$ cat config.mk
export PLATFORM = asap7
export DESIGN_NAME = ppdu_sequencer
export DESIGN_NICKNAME = d
export VERILOG_FILES = /design/src/rtl/ppdu_sequencer.sv
export SDC_FILE = /design/constraint.sdc
export NUM_CORES = 1
export LEC_CHECK = 0
export ABC_AREA = 1
export BUFFER_PORTS_ARGS = -buffer_cell BUFx2_ASAP7_75t_R
export CAP_MARGIN = 20
export CORE_MARGIN = 1.2
export CORE_UTILIZATION = 30
export CORNER = BC
export DETAILED_ROUTE_END_ITERATION = 6
export GPL_ROUTABILITY_DRIVEN = 1
export SYNTH_ARGS = -nofsm -noshare
export SYNTH_HDL_FRONTEND = slang
export SYNTH_SLANG_ARGS = --single-unit
$ cat constraint.sdc
# times in ps, capacitances in fF
create_clock -name Clock -period 250 [get_ports Clock]
set_input_delay 37.5 -clock Clock [delete_from_list [all_inputs] [get_ports Clock]]
set_output_delay 37.5 -clock Clock [all_outputs]
set_load 1 [all_outputs]
$ cat src/rtl/ppdu_sequencer.sv
// Serial PPDU framer: preamble, SIGNAL field, SERVICE, PSDU data, tail and symbol padding.
// One frame bit is emitted per cycle and appears on the registered BitOut on the next edge.
module ppdu_sequencer #(
  parameter int PREAMBLE_BITS = 96
) (
  input  logic        Clock,
  input  logic        Reset,
  input  logic        Start,
  input  logic [3:0]  Rate,
  input  logic [11:0] Length,
  input  logic        DataIn,
  input  logic        DataValid,
  output logic        DataReq,
  output logic        BitOut,
  output logic        BitValid,
  output logic        ScrambleEn,
  output logic        ScrambleInit,
  output logic        Busy,
  output logic        Done,
  output logic        Error
);

  typedef enum logic [3:0] {
    IDLE, PREAMBLE, SIG_RATE, SIG_RSVD, SIG_LENGTH, SIG_PARITY,
    SIG_TAIL, SERVICE, DATA, TAIL, PAD
  } state_t;

  localparam logic [14:0] PRE_LAST = 15'(PREAMBLE_BITS - 1);

  state_t      state;
  logic [14:0] bit_cnt;
  logic [14:0] data_total;
  logic [14:0] data_last;
  logic [3:0]  rate_q;
  logic [11:0] len_sh;
  logic        parity;
  logic [7:0]  sym_cnt;
  logic [7:0]  sym_inc;
  logic [7:0]  sym_next;
  logic [7:0]  n_dbps;
  logic        sym_wrap;

  // Data bits per OFDM symbol; zero marks an unsupported rate code.
  function automatic logic [7:0] dbps_of(input logic [3:0] r);
    case (r)
      4'b1101: dbps_of = 8'd24;
      4'b1111: dbps_of = 8'd36;
      4'b0101: dbps_of = 8'd48;
      4'b0111: dbps_of = 8'd72;
      4'b1001: dbps_of = 8'd96;
      4'b1011: dbps_of = 8'd144;
      4'b0001: dbps_of = 8'd192;
      4'b0011: dbps_of = 8'd216;
      default: dbps_of = 8'd0;
    endcase
  endfunction

  assign n_dbps    = dbps_of(rate_q);
  assign sym_inc   = sym_cnt + 8'd1;
  assign sym_wrap  = (sym_inc == n_dbps);
  assign sym_next  = sym_wrap ? 8'd0 : sym_inc;
  assign data_last = data_total - 15'd1;
  assign DataReq   = (state == DATA);

  always_ff @(posedge Clock) begin
    if (!Reset) begin
      state        <= IDLE;
      bit_cnt      <= '0;
      data_total   <= '0;
      rate_q       <= '0;
      len_sh       <= '0;
      parity       <= 1'b0;
      sym_cnt      <= '0;
      BitOut       <= 1'b0;
      BitValid     <= 1'b0;
      ScrambleEn   <= 1'b0;
      ScrambleInit <= 1'b0;
      Busy         <= 1'b0;
      Done         <= 1'b0;
      Error        <= 1'b0;
    end else begin
      BitOut       <= 1'b0;
      BitValid     <= 1'b0;
      ScrambleEn   <= 1'b0;
      ScrambleInit <= 1'b0;
      Done         <= 1'b0;
      Error        <= 1'b0;
      case (state)
        IDLE: begin
          if (Start) begin
            if (dbps_of(Rate) != 8'd0 && Length != 12'd0) begin
              rate_q     <= Rate;
              len_sh     <= Length;
              data_total <= {Length, 3'b000};
              parity     <= ^{Rate, Length};
              bit_cnt    <= '0;
              Busy       <= 1'b1;
              state      <= PREAMBLE;
            end else begin
              Error <= 1'b1;
            end
          end
        end
        PREAMBLE: begin
          BitValid <= 1'b1;
          BitOut   <= ~bit_cnt[0];
          if (bit_cnt == PRE_LAST) begin
            bit_cnt <= '0;
            state   <= SIG_RATE;
          end else begin
            bit_cnt <= bit_cnt + 15'd1;
          end
        end
        SIG_RATE: begin
          BitValid <= 1'b1;
          BitOut   <= rate_q[~bit_cnt[1:0]];
          if (bit_cnt == 15'd3) begin
            bit_cnt <= '0;
            state   <= SIG_RSVD;
          end else begin
            bit_cnt <= bit_cnt + 15'd1;
          end
        end
        SIG_RSVD: begin
          BitValid <= 1'b1;
          state    <= SIG_LENGTH;
        end
        // Length goes out LSB first, so shift it down one bit per cycle.
        SIG_LENGTH: begin
          BitValid <= 1'b1;
          BitOut   <= len_sh[0];
          len_sh   <= len_sh >> 1;
          if (bit_cnt == 15'd11) begin
            bit_cnt <= '0;
            state   <= SIG_PARITY;
          end else begin
            bit_cnt <= bit_cnt + 15'd1;
          end
        end
        SIG_PARITY: begin
          BitValid <= 1'b1;
          BitOut   <= parity;
          state    <= SIG_TAIL;
        end
        SIG_TAIL: begin
          BitValid <= 1'b1;
          if (bit_cnt == 15'd5) begin
            bit_cnt <= '0;
            sym_cnt <= '0;
            state   <= SERVICE;
          end else begin
            bit_cnt <= bit_cnt + 15'd1;
          end
        end
        SERVICE: begin
          BitValid     <= 1'b1;
          ScrambleEn   <= 1'b1;
          ScrambleInit <= (bit_cnt == 15'd0);
          sym_cnt      <= sym_next;
          if (bit_cnt == 15'd15) begin
            bit_cnt <= '0;
            state   <= DATA;
          end else begin
            bit_cnt <= bit_cnt + 15'd1;
          end
        end
        DATA: begin
          if (DataValid) begin
            BitValid   <= 1'b1;
            BitOut     <= DataIn;
            ScrambleEn <= 1'b1;
            sym_cnt    <= sym_next;
            if (bit_cnt == data_last) begin
              bit_cnt <= '0;
              state   <= TAIL;
            end else begin
              bit_cnt <= bit_cnt + 15'd1;
            end
          end
        end
        // A frame that already ends on a symbol boundary skips padding.
        TAIL: begin
          BitValid <= 1'b1;
          sym_cnt  <= sym_next;
          if (bit_cnt == 15'd5) begin
            bit_cnt <= '0;
            if (sym_wrap) begin
              Done  <= 1'b1;
              Busy  <= 1'b0;
              state <= IDLE;
            end else begin
              state <= PAD;
            end
          end else begin
            bit_cnt <= bit_cnt + 15'd1;
          end
        end
        PAD: begin
          BitValid   <= 1'b1;
          ScrambleEn <= 1'b1;
          sym_cnt    <= sym_next;
          if (sym_wrap) begin
            Done  <= 1'b1;
            Busy  <= 1'b0;
            state <= IDLE;
          end
        end
        default: state <= IDLE;
      endcase
    end
  end

endmodule

# Yosys cells after proc, flatten, opt, wreduce, memory -nomap -nowiden
# Memories as Yosys holds them, arrays and structs flattened. A register that Yosys moved wholly into a read port is not among the register bits.
# Cells that the tools add are included.
# word_totals
n_memories	2
rom_bits	192
regBits	63
latch_bits	0
ram_bits	0
# op_classes
eq_ne	28
div_mod_pow	0
muxes	51
order_cmp	1
n_addsub	3
bitwise	2
mul	0
n_reduce_logical	22
shift	0
# mem_list
name	depth	word_bits	rd	rd_clocked_by_memory_dff	wr	line_no	text
(name not given)	16	6	1	0	0	45	case (r)
(name not given)	16	6	1	1	0	45	
# ops
operator	count
$mux W15	9
$pmux W15 S7	1
$mux W4	14
$mux W8	6
$pmux W4 S11	1
$eq A15 B4 Y1 const B	2
$mux W12	2
$pmux W12 S2	1
$pmux W8 S3	1
$ne A2 B2 Y1 const B	10
$eq A4 B3 Y1 const B	4
$reduce_xor A16 Y1	1
$add A15 B1 Y15 const B	1
$eq A15 B15 Y1	1
$eq A15 B2 Y1 const B	1
$eq A15 B3 Y1 const B	1
$eq A15 B7 Y1 const B	1
$logic_not A15 Y1	1
$sub A15 B1 Y15 const B	1
$eq A4 B4 Y1 const B	3
$reduce_and A3 Y1	4
$reduce_bool A12 Y1	1
$reduce_and A11 Y1	1
$mux W1	10
other kinds (23)	29

# Depth between registers and ports, before layout
# An unclocked memory read counts as a cell.
# depth
word_depth	9
mapped_depth	13

# Worst setup path after synthesis
# No wires, ideal clock.
# synth_timing
path_type	register -> register
start	register data_total[3]
end	register bit_cnt[6]
arrival_time_ps	264.7
period_less_slack_ps	275.0
required_time_ps	239.7
stages_incl_launch_ff	13
slack_ps	-25.0
cell_sequence	DFFHQNx1 > NAND2x2 > NOR2x2 > NAND2x2 > NOR2x2 > XOR2x2 > XOR2x2 > NAND2x1 > OAI21x1 > NAND2x2 > OAI21x1 > BUFx12f > NOR2x2
# synth_between
elab_chain_len	5
# synth_rtl
item	line_no	text
start, declared	32	logic [14:0] data_total;
start signal, assigned	94	data_total <= {Length, 3'b000};
$sub A15 B1 Y15	62	assign data_last = data_total - 15'd1;
$eq A15 B15 Y1	173	if (bit_cnt == data_last) begin
$mux W15	173	
$mux W15	168	if (DataValid) begin
$pmux W15 S7	88	case (state)
end signal, assigned	164	bit_cnt <= bit_cnt + 15'd1;
end signal, assigned	177	bit_cnt <= bit_cnt + 15'd1;
end signal, assigned	195	bit_cnt <= bit_cnt + 15'd1;
end, declared	31	logic [14:0] bit_cnt;
# No other way between the ends. The select of a mux whose other input is x is not followed.
# A chain may end at the register's enable or synchronous reset.

# Final worst setup path
# layout_timing
start	register data_total[3]
end	register bit_cnt[14]
# The elaborated chain is that of the path after synthesis.

==> metrics.md <==
| Metric | Value |
|---|---|
| Main synth FF type | DFFHQNx1 |
| Row Count | 56 |
| Synth top area share | 0.2837 |
| Tmin final | 246.9 ps |
| Clock power share | 0.245 |
| GRT Residual Overflow | 0 |
| Combinational share of power | 0.449 |
| Achievable clock frequency | 4050 MHz |
| Port bufs | 28 |
| Full die area | 315.9 sq um |
| R2r setup slk | 3 ps |
| WP data required | 289 ps |
| Sequential share of the synthesized area | 0.2837 |
| DRT iter0 DRCs | 71 |
| Drt pass-1 iters | 4 |
| Synth top area cells | DFFHQNx1 (28%), NAND2x1 (10%), XOR2x2 (9.7%) |
| PD cells | 20230 nW/um^2 |
| Die height | 17.77 um |
| Lkg Pwr | 61.07 nW |
| Global-route wire length before repair | 2184 um |
| Clock latency on the worst-skew pair | 48 ps |
| Cell Int Power | 1.122 mW |
| Crit end category | register |
| Synth Instances | 584 |
| Synth Area per Inst | 0.1214 sq um |
| Slew HR | 0.7755 |
| Synthesized net count | 605 |
| Clk buf depth | 2 |
| Most frequent cells in the layout | INVx1 (85), NAND2x1 (80), BUFx3 (77) |
| Total GRT Usage | 0.05304 |
| Critical path peak fanout | 6 |
| Final hold viol count | 0 |
| # H-tree levels | 3 |
| Net switching power | 0.6203 mW |
| Async S/R FF share, synth | 0 |
| RSZ-0062 raised after global routing | yes |
| Initial Utilization | 0.3069 |
| Root buf cell | BUFx4 |
| GPL Wtd Cong | 0.5538 |
| Hold_ws | 7.054 ps |
| Post-Place Worst Slack | -4.231 ps |
| Core box area | 231.1 sq um |
| Post-Syn Area | 70.92 sq um |
| Hold Buf Count CTS | 0 |
| Final Util | 0.3727 |
| Number of global-route vias before repair | 4586 |
| Commonest non-fill, non-tap cell in the layout | INVx1 |
| Horiz. Die Dim | 17.77 um |
| Maximum capacitance violations | 0 |
| Post-DRT Antenna Nets | 0 |
| #FFs+latches synth | 69 |
| Fin Clk Skew | 2.753 ps |
| Sequential share of power | 0.306 |
| Setup TNS | 0 ps |
| Fraction of final layout cells sized beyond drive strength 1 | 0.3734 |
| Synth-to-layout area growth | 21.44% |
| Nets | 715 |
| Final setup viols | 0 |
| Routed vias | 4864 |
| DP HPWL | 1097 um |
| Yosys top cell by area | DFFHQNx1 |
| Startpoint types | register |
| Total CTS buffers | 9 |
| Drt drc | 0 |
| Hold Path Class | input pin to register |
| Max VDD drop | 5.011 mV |
| Vias per cell | 5.998 |
| Max-slew violation count | 0 |
| Routed WL | 1329 um |
| IO Pins | 29 |
| Count of cell types in the netlist | 34 |
| Largest net degree at the start of global routing | 19 |
| CTS tree | built |
| # clock sinks | 69 |
| Sw frac | 0.3560 |
| Routed length per instance | 1.639 um |
| Final Cycle Share | 0.9876 |
| Setup ws final | 3.095 ps |
| Clock-pin transition on the worst setup and hold timing paths | 19 ps |
| Setup CP Type | register to register |
| Worst-Margin Slew | 71.84 ps |
| Ant. Diodes | 0 |
| Yosys warnings | 1 |
| Status | finished, final reports clean |
| CP arrival | 286 ps |
## worst max-delay path, cell delays in order (launching register included)
cell	delay (ps)
DFFHQNx2	48
BUFx3	19
XOR2x2	24
XOR2x2	19
NAND2x1	8
NOR2x1	10
NAND2x1	11
NOR2x1	11
NAND3x1	13
OAI21x1	14
NAND2x2	12
OAI21x1	12
BUFx10	24
NOR2x1	9
## flip-flops by register name (all words and copies together) (netlist names)
register      cells
bit_cnt          15
data_total       12
len_sh           12
sym_cnt           8
n_dbps            6
rate_q            4
state             4
BitOut            1
BitValid          1
Busy              1
Done              1
Error             1
ScrambleEn        1
ScrambleInit      1
parity            1
## through the flow
stage / total power [mW] / cells / area (sq um)
global route: 1.801 / 811 / 86.12
global placement: 1.315 / 790 / 82.79
CTS: 1.740 / 807 / 85.50
floorplan: 1.183 / 584 / 71.33
finish: 1.743 / 811 / 86.12
detailed placement: 1.315 / 790 / 82.79
## layer usage
layer	vias up	wire length, um	GRT usage	part of all wire
M2	2604	586	0.1259	0.44
M6	0	0	0	0
M7	-	0	0	0
M3	170	625	0.1017	0.47
M4	25	82	0.01369	0.062
M1	2065	-	-	-
M5	0	34	0.01746	0.026
## cell usage after synthesis, types with 3 or more instances
master,n
INVx1,89
NAND2x1,82
DFFHQNx1,69
NOR2x1,60
XOR2x2,43
AOI21x1,41
OAI21x1,26
AND2x2,24
AO21x1,22
NAND3x1,19
OA21x2,17
AND3x1,15
NOR2x2,14
BUFx2,10
AND4x1,7
NOR3x1,5
INVx2,4
NAND2x2,4
OR4x1,4
AND5x1,3
AO221x1,3
BUFx3,3
OA22x2,3
XOR2x1,3
## cell families (layout without fill, tap and decap cells)
kind of cell / count (synthesis) / in the layout / share of synthesized area
XOR/XNOR: 48 / 48 / 0.1092
AND/OR/NAND/NOR: 242 / 242 / 0.3456
flip-flops: 69 / 69 / 0.2837
AO/OA/AOI/OAI: 117 / 117 / 0.1840
buffers and inverters: 108 / 223 / 0.07751
## power groups by stage
| stage | sequential [mW] | combinational [mW] | clock, mW |
|---|---|---|---|
| 2_1_floorplan | 0.551 | 0.633 | 0 |
| 3_3_place_gp | 0.550 | 0.765 | 0 |
| 3_5_place_dp | 0.550 | 0.764 | 0 |
| 4_1_cts | 0.534 | 0.773 | 0.433 |
| 5_1_grt | 0.535 | 0.821 | 0.445 |
| 6_report | 0.532 | 0.782 | 0.428 |
## path summary, 6_finish.rpt
check / from / end / depth (start not counted)
worst max-delay path: data_total[3] / bit_cnt[14] / 13
worst max register to register: data_total[3] / bit_cnt[14] / 13
worst min-delay path: Start / Error / 2
worst min register to register: rate_q[1] / rate_q[1] / 1
## what timing repair did
| action | 4_1_cts | 5_1_grt |
|---|---|---|
| hold endpoints to repair | 0 | 0 |
| cloned | 0 | 1 |
| setup buffers | 1 | 3 |
| gates resized for setup | 2 | 10 |
| pin swaps | 0 | 6 |
| setup endpoints to repair | 8 | 29 |
## layout make-up
class | count | area [sq um]
Tap cell | 112 | 3.266
Clock buffer | 14 | 2.377
Multi-Input combinational cell | 407 | 45.81
Timing Repair Buffer | 114 | 10.12
Clock inverter | 2 | 0.1750
Fill cell | 1120 | 144.9
Inverter | 93 | 4.199
Sequential cell | 69 | 20.18
No activity file was read; power rests on OpenSTA's default activity.
